## src/rtl/counter_seq_pkg.sv

```systemverilog
`default_nettype none
// ============================================================================
// Module   : counter_seq_pkg
// Purpose  : Shared types and encodings for the counter run sequencer.
// Revision : 1.0 - initial release
// ============================================================================
package counter_seq_pkg;

    localparam int WIDTH_DEFAULT = 8;

    typedef enum logic [2:0] {
        ST_IDLE  = 3'd0,
        ST_LOAD  = 3'd1,
        ST_RUN   = 3'd2,
        ST_PAUSE = 3'd3,
        ST_DONE  = 3'd4
    } state_t;

    typedef enum logic [1:0] {
        MODE_FREE    = 2'b00,
        MODE_ONESHOT = 2'b01,
        MODE_RELOAD  = 2'b10
    } mode_t;

    // The unused 2'b11 encoding behaves as a one-shot run.
    function automatic mode_t decode_mode(input logic [1:0] raw);
        mode_t m;
        case (raw)
            2'b00:   m = MODE_FREE;
            2'b10:   m = MODE_RELOAD;
            default: m = MODE_ONESHOT;
        endcase
        return m;
    endfunction

endpackage
`default_nettype wire

```

## src/rtl/sat_event_counter.sv

```systemverilog
`default_nettype none
// ============================================================================
// Module   : sat_event_counter
// Purpose  : Event counter with synchronous clear that sticks at all-ones.
// Revision : 1.0 - initial release
// ============================================================================
module sat_event_counter #(
    parameter int EVT_W = 8
) (
    input  logic             clk,
    input  logic             rst,
    input  logic             clr,
    input  logic             inc,
    output logic [EVT_W-1:0] count
);

    localparam logic [EVT_W-1:0] c_one = EVT_W'(1);

    logic [EVT_W-1:0] r_count;

    always_ff @(posedge clk) begin
        if (rst) begin
            r_count <= '0;
        end else if (clr) begin
            r_count <= '0;
        end else if (inc && (r_count != '1)) begin
            r_count <= r_count + c_one;
        end
    end

    assign count = r_count;

endmodule
`default_nettype wire

```

## src/rtl/counter_run_sequencer.sv

```systemverilog
`default_nettype none
// ============================================================================
// Module   : counter_run_sequencer
// Purpose  : Drives the up-counter's en/load/oe controls for free-run,
//            one-shot and auto-reload runs, watching the fed-back count.
// Revision : 1.0 - initial release
// ============================================================================
module counter_run_sequencer
    import counter_seq_pkg::*;
#(
    parameter int WIDTH = WIDTH_DEFAULT,
    parameter int EVT_W = 8
) (
    input  logic             clk,
    input  logic             rst,
    input  logic             ena,
    input  logic             start,
    input  logic             stop,
    input  logic             pause,
    input  logic [1:0]       mode,
    input  logic [WIDTH-1:0] start_val,
    input  logic [WIDTH-1:0] end_val,
    input  logic [WIDTH-1:0] cnt_in,
    output logic             cnt_en,
    output logic             cnt_load,
    output logic [WIDTH-1:0] load_data,
    output logic             cnt_oe,
    output logic             busy,
    output logic             done,
    output logic [EVT_W-1:0] evt_cnt
);

    state_t           r_state;
    state_t           w_next;
    mode_t            r_mode;
    logic [WIDTH-1:0] r_start_val;
    logic [WIDTH-1:0] r_end_val;
    logic [WIDTH-1:0] w_load_data;
    logic             w_term;
    logic             w_cnt_en;
    logic             w_cnt_load;
    logic             w_cnt_oe;
    logic             w_done;
    logic             w_evt_inc;
    logic             w_evt_clr;
    logic             w_latch;

    assign w_term = (cnt_in == r_end_val);

    always_comb begin
        w_next      = r_state;
        w_load_data = r_start_val;
        w_cnt_en    = 1'b0;
        w_cnt_load  = 1'b0;
        w_cnt_oe    = 1'b0;
        w_done      = 1'b0;
        w_evt_inc   = 1'b0;
        w_evt_clr   = 1'b0;
        w_latch     = 1'b0;
        case (r_state)
            ST_IDLE: begin
                w_load_data = start_val;
                if (start && !stop) begin
                    w_next    = ST_LOAD;
                    w_evt_clr = 1'b1;
                    w_latch   = 1'b1;
                end
            end
            ST_LOAD: begin
                w_cnt_oe = 1'b1;
                if (stop) begin
                    w_next = ST_IDLE;
                end else begin
                    w_cnt_load = 1'b1;
                    w_next     = ST_RUN;
                end
            end
            ST_RUN: begin
                w_cnt_oe = 1'b1;
                // Terminal action outranks pause; FREE never terminates.
                if (stop) begin
                    w_next = ST_IDLE;
                end else if (w_term && (r_mode != MODE_FREE)) begin
                    if (r_mode == MODE_RELOAD) begin
                        w_next    = ST_LOAD;
                        w_evt_inc = 1'b1;
                    end else begin
                        w_next = ST_DONE;
                    end
                end else if (pause) begin
                    w_next = ST_PAUSE;
                end else begin
                    w_cnt_en  = 1'b1;
                    w_evt_inc = (r_mode == MODE_FREE) && (cnt_in == '1);
                end
            end
            ST_PAUSE: begin
                w_cnt_oe = 1'b1;
                if (stop) begin
                    w_next = ST_IDLE;
                end else if (!pause) begin
                    w_next = ST_RUN;
                end
            end
            ST_DONE: begin
                w_cnt_oe = 1'b1;
                w_done   = !stop;
                w_next   = ST_IDLE;
            end
            default: begin
                w_next = ST_IDLE;
            end
        endcase
        // Deselected: everything freezes in place.
        if (!ena) begin
            w_next    = r_state;
            w_evt_inc = 1'b0;
            w_evt_clr = 1'b0;
            w_latch   = 1'b0;
        end
    end

    always_ff @(posedge clk) begin
        if (rst) begin
            r_state     <= ST_IDLE;
            r_mode      <= MODE_FREE;
            r_start_val <= '0;
            r_end_val   <= '0;
        end else begin
            r_state <= w_next;
            if (w_latch) begin
                r_mode      <= decode_mode(mode);
                r_start_val <= start_val;
                r_end_val   <= end_val;
            end
        end
    end

    sat_event_counter #(
        .EVT_W (EVT_W)
    ) u_evt (
        .clk   (clk),
        .rst   (rst),
        .clr   (w_evt_clr),
        .inc   (w_evt_inc),
        .count (evt_cnt)
    );

    assign cnt_en    = w_cnt_en & ena;
    assign cnt_load  = w_cnt_load & ena;
    assign load_data = w_load_data & {WIDTH{ena}};
    assign cnt_oe    = w_cnt_oe & ena;
    assign busy      = (r_state != ST_IDLE) & ena;
    assign done      = w_done & ena;

endmodule
`default_nettype wire

```

## config.mk

```make
export PLATFORM = asap7
export DESIGN_NAME = counter_run_sequencer
export DESIGN_NICKNAME = d
export VERILOG_FILES = /design/src/rtl/counter_seq_pkg.sv /design/src/rtl/sat_event_counter.sv /design/src/rtl/counter_run_sequencer.sv
export SDC_FILE = /design/constraint.sdc
export NUM_CORES = 1
export LEC_CHECK = 0
export ABC_AREA = 1
export BUFFER_PORTS_ARGS = -buffer_cell BUFx2_ASAP7_75t_R
export CAP_MARGIN = 20
export CORE_UTILIZATION = 45
export CORNER = BC
export DETAILED_ROUTE_END_ITERATION = 6
export PLACE_DENSITY = 0.69
export SLEW_MARGIN = 40
export SYNTH_ARGS = -nofsm -noshare
export SYNTH_HDL_FRONTEND = slang
export SYNTH_SLANG_ARGS = --single-unit
```

## constraint.sdc

```tcl
# times in ps, capacitances in fF
create_clock -name clk -period 205 [get_ports clk]
set_input_delay 51.25 -clock clk [delete_from_list [all_inputs] [get_ports clk]]
set_output_delay 51.25 -clock clk [all_outputs]
set_load 0.5 [all_outputs]
```

## Yosys cells after proc, flatten, opt, wreduce, memory -nomap -nowiden

Cells that the tools add are included.

- Output and inout bits: 21
- Register bits: 29

- Reduce and logical (&&, ||, !) cells: 13
- Equal/unequal tests: 12
- Add/sub/neg operators: 1
- Bitwise logic cells: 6
- Mux-type cells: 28

Operators with widths:

| cell | number |
|---|---|
| $mux W3 | 7 |
| $mux W1 | 17 |
| $pmux W3 S4 | 1 |
| $add A8 B1 Y8 const B | 1 |
| $and A8 B8 Y8 | 1 |
| $eq A8 B8 Y1 | 1 |
| $eq A8 B8 Y1 const B | 1 |
| $mux W8 | 1 |
| $ne A8 B8 Y1 const B | 1 |
| $eq A3 B2 Y1 const B | 2 |
| $and A1 B1 Y1 | 5 |
| $eq A2 B2 Y1 const B | 2 |
| $logic_and A1 B1 Y1 | 4 |
| $logic_not A2 Y1 | 2 |
| $ne A4 B4 Y1 const B | 1 |
| $pmux W2 S2 | 1 |
| $reduce_and A4 Y1 | 1 |
| $reduce_or A4 Y1 | 1 |
| $eq A3 B1 Y1 const B | 1 |
| $eq A3 B3 Y1 const B | 1 |
| $logic_not A3 Y1 | 1 |
| $ne A3 B3 Y1 const B | 1 |
| $reduce_bool A3 Y1 | 1 |
| $mux W2 | 1 |
| other kinds (4) | 4 |

## Logic depth before layout (Yosys ltp)

Gate-level depths: netlist of run 1.

- Depth after elaboration: 8
- Depth in mapped cells: 9
- Mapped depth without buffers: 9

## Hierarchy

A second synthesis of run 1 with hierarchy kept.

- Cells, all modules: 237
- Area, all modules: 28.169 um2

By module, submodules not included:

| module | area an instance (um2) | instances | cells each |
|---|---|---|---|
| counter_run_sequencer | 20.718 | 1 | 176 |
| sat_event_counter | 7.450 | 1 | 61 |

## Least setup slack after synthesis of run 1

Ideal clock, no wire load.

- Path type: register to output
- Start: register r_end_val[6]
- End: output port cnt_en
- Setup slack: 22.1 ps
- Cell stages (with the launch flop): 7
- Arrival: 131.7 ps
- Required time: 153.8 ps
- Cells stage by stage: DFFHQNx1 NAND2x1 OAI21x1 NOR3x1 INVx2 OAI21x1 NOR2x1

- Word-level cells in the longest chain between the ends: 6

RTL lines:

| item | line | RTL |
|---|---|---|
| start, declared | counter_run_sequencer.sv:37 | `logic [WIDTH-1:0] r_end_val;` |
| start signal, assigned | counter_run_sequencer.sv:134 | `r_end_val <= end_val;` |
| $eq A8 B8 Y1 | counter_run_sequencer.sv:48 | `assign w_term = (cnt_in == r_end_val);` |
| $logic_and A1 B1 Y1 | counter_run_sequencer.sv:83 | `end else if (w_term && (r_mode != MODE_FREE)) begin` |
| $mux W1 | counter_run_sequencer.sv:83 |  |
| $mux W1 | counter_run_sequencer.sv:81 | `if (stop) begin` |
| $mux W1 | counter_run_sequencer.sv:60 | `case (r_state)` |
| $and A1 B1 Y1 | counter_run_sequencer.sv:149 | `assign cnt_en = w_cnt_en & ena;` |
| end, declared | counter_run_sequencer.sv:24 | `output logic cnt_en,` |

No other way between the ends.

## Worst setup path in the final report of run 1

- Start: register r_state[2]
- End: output port cnt_en

- Word-level cells in the longest chain between the ends: 3

RTL lines:

| item | line | RTL |
|---|---|---|
| start, declared | counter_run_sequencer.sv:33 | `state_t r_state;` |
| start signal, assigned | counter_run_sequencer.sv:130 | `r_state <= w_next;` |
| $eq A3 B2 Y1 | counter_run_sequencer.sv:60 |  |
| $mux W1 | counter_run_sequencer.sv:60 |  |
| $and A1 B1 Y1 | counter_run_sequencer.sv:149 |  |

No other way between the ends.

==> results.cfg, run 1 <==
[run_status]
status = finished with violations
violations = negative setup slack

[clock_tree]
numCtsBuffers = 5
path_clk_slew_ps = 26
cts_buffer_depth = 2
clock-sinks = 29
cts_root_buf = BUFx2
postCtsHoldBufs = 0
clkLatencyLatePin_ps = 38
cts_max_level = 2
cts_tree = done

[routing]
m2_length_um = 242
ant_nets = 0
wl_um = 595
wl_per_cell_um = 1.57
drtIter0Drc = 7
drc = 0
wl_m4_um = 49
vias = 2325
route.m3.wl_um = 275
via_per_inst = 6.12
first_pass_iters = 2

[setup_path]
r2r-start = r_state[2]
path_cells = INVx2 -> NOR2x1 -> AND3x4 -> AND2x4 -> OAI21x1 -> NOR2x1 -> BUFx3
crit_buf_inv = 2
cp-start-kind = register
critPathCaptureType = primary output
r2r_slack_ps = 10
worstRegToRegCells = 9
critPathMaxStageDelay_ps = 51
cp_max_fo = 4
crit_type = reg2out
r2r-end = u_evt.count[4]
cp_num_cells = 7
endpoint = cnt_en
cp_slowest_cell = DFFHQNx1
crit_start = r_state[2]
cpMostUsedCell = NOR2x1
cp_top_family = simple AND/OR/NAND/NOR gates
cp_data_arrival_time_ps = 179
crit_required_ps = 154

[synthesis]
synthTopCellsByArea = DFFHQNx1 (29%), OA21x2 (10%), AOI21x1 (7.5%)
async_flop_share = 0
synth_fa_ha_area_frac = 0
syn_area_um2 = 29.6
synthSimpleGateAreaFrac = 0.303
ys_seq_area_frac = 0.286
syn_avg_cell_area_um2 = 0.125
synth-compound-area-share = 0.307
ys_types = 31
yosysTopAreaCell = DFFHQNx1
synth_common_cells = DFFHQNx1 (29), OA21x2 (29), INVx1 (26), NOR2x1 (25), AOI21x1 (19)
synth_top_area_share = 0.286
synthXorXnorAreaFrac = 0.0271
ys.flop_type = DFFHQNx1
synth_nets = 269
synth_comb_area_leader = compound AO/OA/AOI/OAI gates
ys_ff_latch = 29
syn_inst = 237
yosysWarnings = 1

[finish]
fin_area_um2 = 38.6
layout-drive-gt1-share = 0.516
seqCellArea_um2 = 8.51
fillers = 376
multiInputGateArea_um2 = 18.9
n_antenna_cell = 0
layout.nets = 353
area_growth_syn_to_layout_pct = 30.5

[hold_path]
min_from = start_val[4]
hold_path_class = in2reg

[floorplanning]
core_area_um2 = 63.0
top_level_ports = 53
dieArea_um2 = 102
die_y_um = 10.1
initial_core_util = 0.470
chipWidth_um = 10.1
rows = 29

[sta]
fin_crit_sh = 1.13
fmax_mhz = 4340
setup_violations = 11
period_needed_ps = 231
drv_slew = 0
setup-tns-final_ps = -235
hold_viol_final = 0
max_slew_margin = 0.810
rsz0062_at_grt = yes
setup_ws_ps = -25.7
worst_slew_pin_slew_ps = 60.9
clock_skew_ps = 3.54

[power_and_ir_drop]
p_comb_frac = 0.405
ir_worst_vdd_uv = 4000
power_frac_clock = 0.226
internal_power_uw = 458
seq_power_share = 0.369
p_leak_uw = 0.0262
p_sw_frac = 0.338
switchingPower_uw = 234
p_per_area_nw_per_um2 = 17900

[grt]
grt_max_degree = 12
grt-busiest-layer = M2
grt_pass1_wl_um = 980
m4_usage = 0.0353
grt_pass1_vias = 2299
grt_overflow = 0
grtUsagem2 = 0.166
track_usage = 0.0756
use_m3 = 0.143

[placed_design]
gp_congestion = 0.529
place.port_buffers = 52
pre_cts_ws_ps = -4.70
place_area_um2 = 36.8
dp_hpwl_um = 470

[flow_run]
cap_viol_max_count = 0
## cell type report
cell class,instances,area share
clock inverters,2,0.00378
repair buffers,85,0.184
clock buffers,6,0.0155
inverters,34,0.0430
multi-input cells,166,0.490
well taps,58,0.0438
flip-flops and latches,29,0.220
## flip-flops by register name (all words and copies together), names as in the netlist
name	flops
r_mode	2
r_end_val	8
r_state	3
u_evt.count	8
r_start_val	8
## how the worst min path moves through the flow
stage	to	slack, ps	cells past startpoint
floorplan	u_evt.count[7]	35	1
global placement	u_evt.count[7]	36	1
detailed placement	u_evt.count[7]	37	1
CTS	r_start_val[7]	25	2
global route	r_start_val[7]	23	2
finish	r_start_val[4]	25	2
## per-stage QoR
stage                     hold WS (ps)  power, µW  cells  utilization
after CTS                         25.2        689    377        0.607
after global placement            36.5        528    363        0.583
after detailed placement          36.8        528    363        0.583
final                             25.3        691    380        0.613
after floorplan                   35.3        448    237            -
after global routing              23.2        712    380        0.613
## power groups by stage
stage / registers [µW] / logic, µW / clock network, µW
floorplan: 265 / 183 / 0
global placement: 264 / 264 / 0
detailed placement: 264 / 265 / 0
CTS: 255 / 276 / 158
global route: 256 / 291 / 165
finish: 255 / 280 / 156
## placed cells by master, fill, tap and decap left out, drive strengths merged
master and count:
AND2 5, AND3 8, AND4 3, AO21 10, AO32 1, AOI21 19, AOI22 1, BUF 91
DFFHQN 29, INV 36, NAND2 17, NAND3 11, NOR2 29, NOR3 4, OA21 29, OA211 8
OA22 1, OAI21 12, OAI22 2, OR4 1, XOR2 5
## logic make-up (layout without fill, tap and decap cells)
| logic type | count (synthesis) | after routing |
|---|---|---|
| xor gates and xnor gates | 5 | 5 |
| DFF | 29 | 29 |
| and+or+nand+nor | 78 | 78 |
| buffers and inverters | 42 | 127 |
| AOI/OAI and AO/OA | 83 | 83 |
## timing repair
| action | 4_1_cts | 5_1_grt |
|---|---|---|
| gates resized for setup | 9 | 2 |
| pin swaps | 5 | 3 |
| setup buffers | 7 | 4 |
| endpoints found under the setup margin | 12 | 20 |
## layer usage
layer / vias to the layer above / share of wire
M7: - / 0
M6: 0 / 0
M5: 0 / 0.045
M4: 28 / 0.082
M3: 108 / 0.46
M2: 1228 / 0.41
M1: 961 / -
(Power assumes the default switching activity.)
==> run 2, diff against run 1 <==
--- a/config.mk
+++ b/config.mk
@@ -7,10 +7,10 @@
 export LEC_CHECK = 0
 export ABC_AREA = 1
 export BUFFER_PORTS_ARGS = -buffer_cell BUFx2_ASAP7_75t_R
-export CAP_MARGIN = 20
 export CORE_UTILIZATION = 45
 export CORNER = BC
 export DETAILED_ROUTE_END_ITERATION = 6
+export GPL_TIMING_DRIVEN = 0
 export PLACE_DENSITY = 0.69
 export SLEW_MARGIN = 40
 export SYNTH_ARGS = -nofsm -noshare
==> results.cfg, run 2 (same netlist as run 1, synthesis figures left out) <==
[setup_path]
critPathMaxStageDelay_ps = 48
crit_type = reg2out
cp_max_fo = 5
r2r_slack_ps = 8
cp_slowest_cell = DFFHQNx1
path_cells = INVx2 -> NOR2x1 -> AND3x4 -> AND2x4 -> OAI21x1 -> NOR2x1 -> BUFx3
r2r-start = r_end_val[6]
critPathCaptureType = primary output
cp_data_arrival_time_ps = 177
crit_buf_inv = 2
cp-start-kind = register
worstRegToRegCells = 9
cp_top_family = simple AND/OR/NAND/NOR gates
crit_required_ps = 154
cpMostUsedCell = NOR2x1
r2r-end = u_evt.count[6]

[clock_tree]
clock-sinks = 29
cts_root_buf = BUFx2
postCtsHoldBufs = 0
path_clk_slew_ps = 23
cts_max_level = 2
clkLatencyLatePin_ps = 38
cts_buffer_depth = 2
cts_tree = done
numCtsBuffers = 5

[routing]
wl_m4_um = 53
via_per_inst = 6.10
drc = 0
drtIter0Drc = 25
first_pass_iters = 4
m2_length_um = 253
route.m3.wl_um = 271
ant_nets = 0
wl_per_cell_um = 1.61
vias = 2301
wl_um = 606

[sta]
clock_skew_ps = 3.58
period_needed_ps = 228
rsz0062_at_grt = yes
fmax_mhz = 4380
drv_slew = 0
fin_hold_ws_ps = 26.4
fin_crit_sh = 1.11
setup_ws_ps = -23.1
worst_slew_pin_slew_ps = 59.7
hold_viol_final = 0
setup_violations = 10
max_slew_margin = 0.814

[floorplanning]
initial_core_util = 0.470
chipWidth_um = 10.1
dieArea_um2 = 102
core_area_um2 = 63.0
rows = 29
die_y_um = 10.1
top_level_ports = 53

[finish]
layout-drive-gt1-share = 0.527
layout_common_cells = BUFx2 (64), OA21x2 (29), INVx1 (25), NOR2x1 (25), BUFx3 (21)
area_growth_syn_to_layout_pct = 28.3
n_antenna_cell = 0
fin_area_um2 = 38.0
layout.nets = 350
final_common_cell = BUFx2
fillers = 382

[placed_design]
gp_congestion = 0.523
place_area_um2 = 35.1
place.port_buffers = 52
dp_hpwl_um = 455

[hold_path]
hold_path_class = in2reg
worst_hold_path.endpoint = r_end_val[4]
whs_path_depth = 2
min_from = end_val[4]

[power_and_ir_drop]
p_per_area_nw_per_um2 = 17400
p_leak_uw = 0.0254
ir_worst_vdd_uv = 3690
finalPower_uw = 661

[grt]
track_usage = 0.0741
grt_pass1_vias = 2207
grt_overflow = 0
grt_pass1_wl_um = 969
grt_max_degree = 11

[run_status]
status = finished with violations
violations = negative setup slack

[flow_run]
cap_viol_max_count = 0
## run 2: cell count changes in the layout (fill, tap and decap cells not counted), sizes merged
| cell | delta |
|---|---|
| BUF | -2 |
| INV | -1 |
## run 2: where the power goes
group / internal, µW / leakage (µW) / switching (µW)
Sequential: 241 / 0.00515 / 16.4
Clock: 53.2 / 0.000397 / 80.7
Combinational: 140 / 0.0199 / 130
## run 2: how the worst max path moves through the flow
| stage | start | endpoint | slack, ps | cells past startpoint |
|---|---|---|---|---|
| 2_1_floorplan | r_end_val[6] | cnt_en | 22 | 6 |
| 3_3_place_gp | cnt_in[6] | cnt_en | -12 | 8 |
| 3_5_place_dp | cnt_in[6] | cnt_en | -11 | 8 |
| 4_1_cts | r_state[2] | cnt_en | -23 | 7 |
| 5_1_grt | r_state[2] | cnt_en | -30 | 7 |
| 6_report | r_state[2] | cnt_en | -23 | 7 |
## run 2: area by class of cell
type	count	area (µm²)	area share
tap	58	1.69	0.0445
buffer	8	0.656	0.0173
sequential	29	8.59	0.226
timing repair buffer	74	5.85	0.154
clock inverter	1	0.0729	0.00192
inverter	34	1.66	0.0438
clock buffer	7	0.554	0.0146
multi-input combinational	166	18.9	0.498
## run 2: through the flow
stage                     setup slack (ps)  setup TNS (ps)  cells   util
after floorplan                       22.1               0    237      -
after detailed placement             -11.2           -17.4    347  0.557
after global routing                 -29.7            -275    377  0.603
final                                -23.1            -204    377  0.603
after global placement               -11.9           -17.1    347  0.557
after CTS                            -23.3            -210    367  0.588
## run 2: repair_timing
action                     in CTS  in global routing
setup buffers                  12                 10
resized for setup              13                  0
pin swaps                       2                  5
setup endpoints to repair      11                 15
## run 2: routing by layer
| metal | share of wire | vias to the layer above | track usage |
|---|---|---|---|
| M1 | - | 955 | - |
| M2 | 0.42 | 1211 | 0.168 |
| M3 | 0.45 | 107 | 0.135 |
| M4 | 0.087 | 28 | 0.0333 |
| M5 | 0.046 | 0 | 0.0266 |
| M6 | 0 | 0 | 0 |
| M7 | 0 | - | 0 |
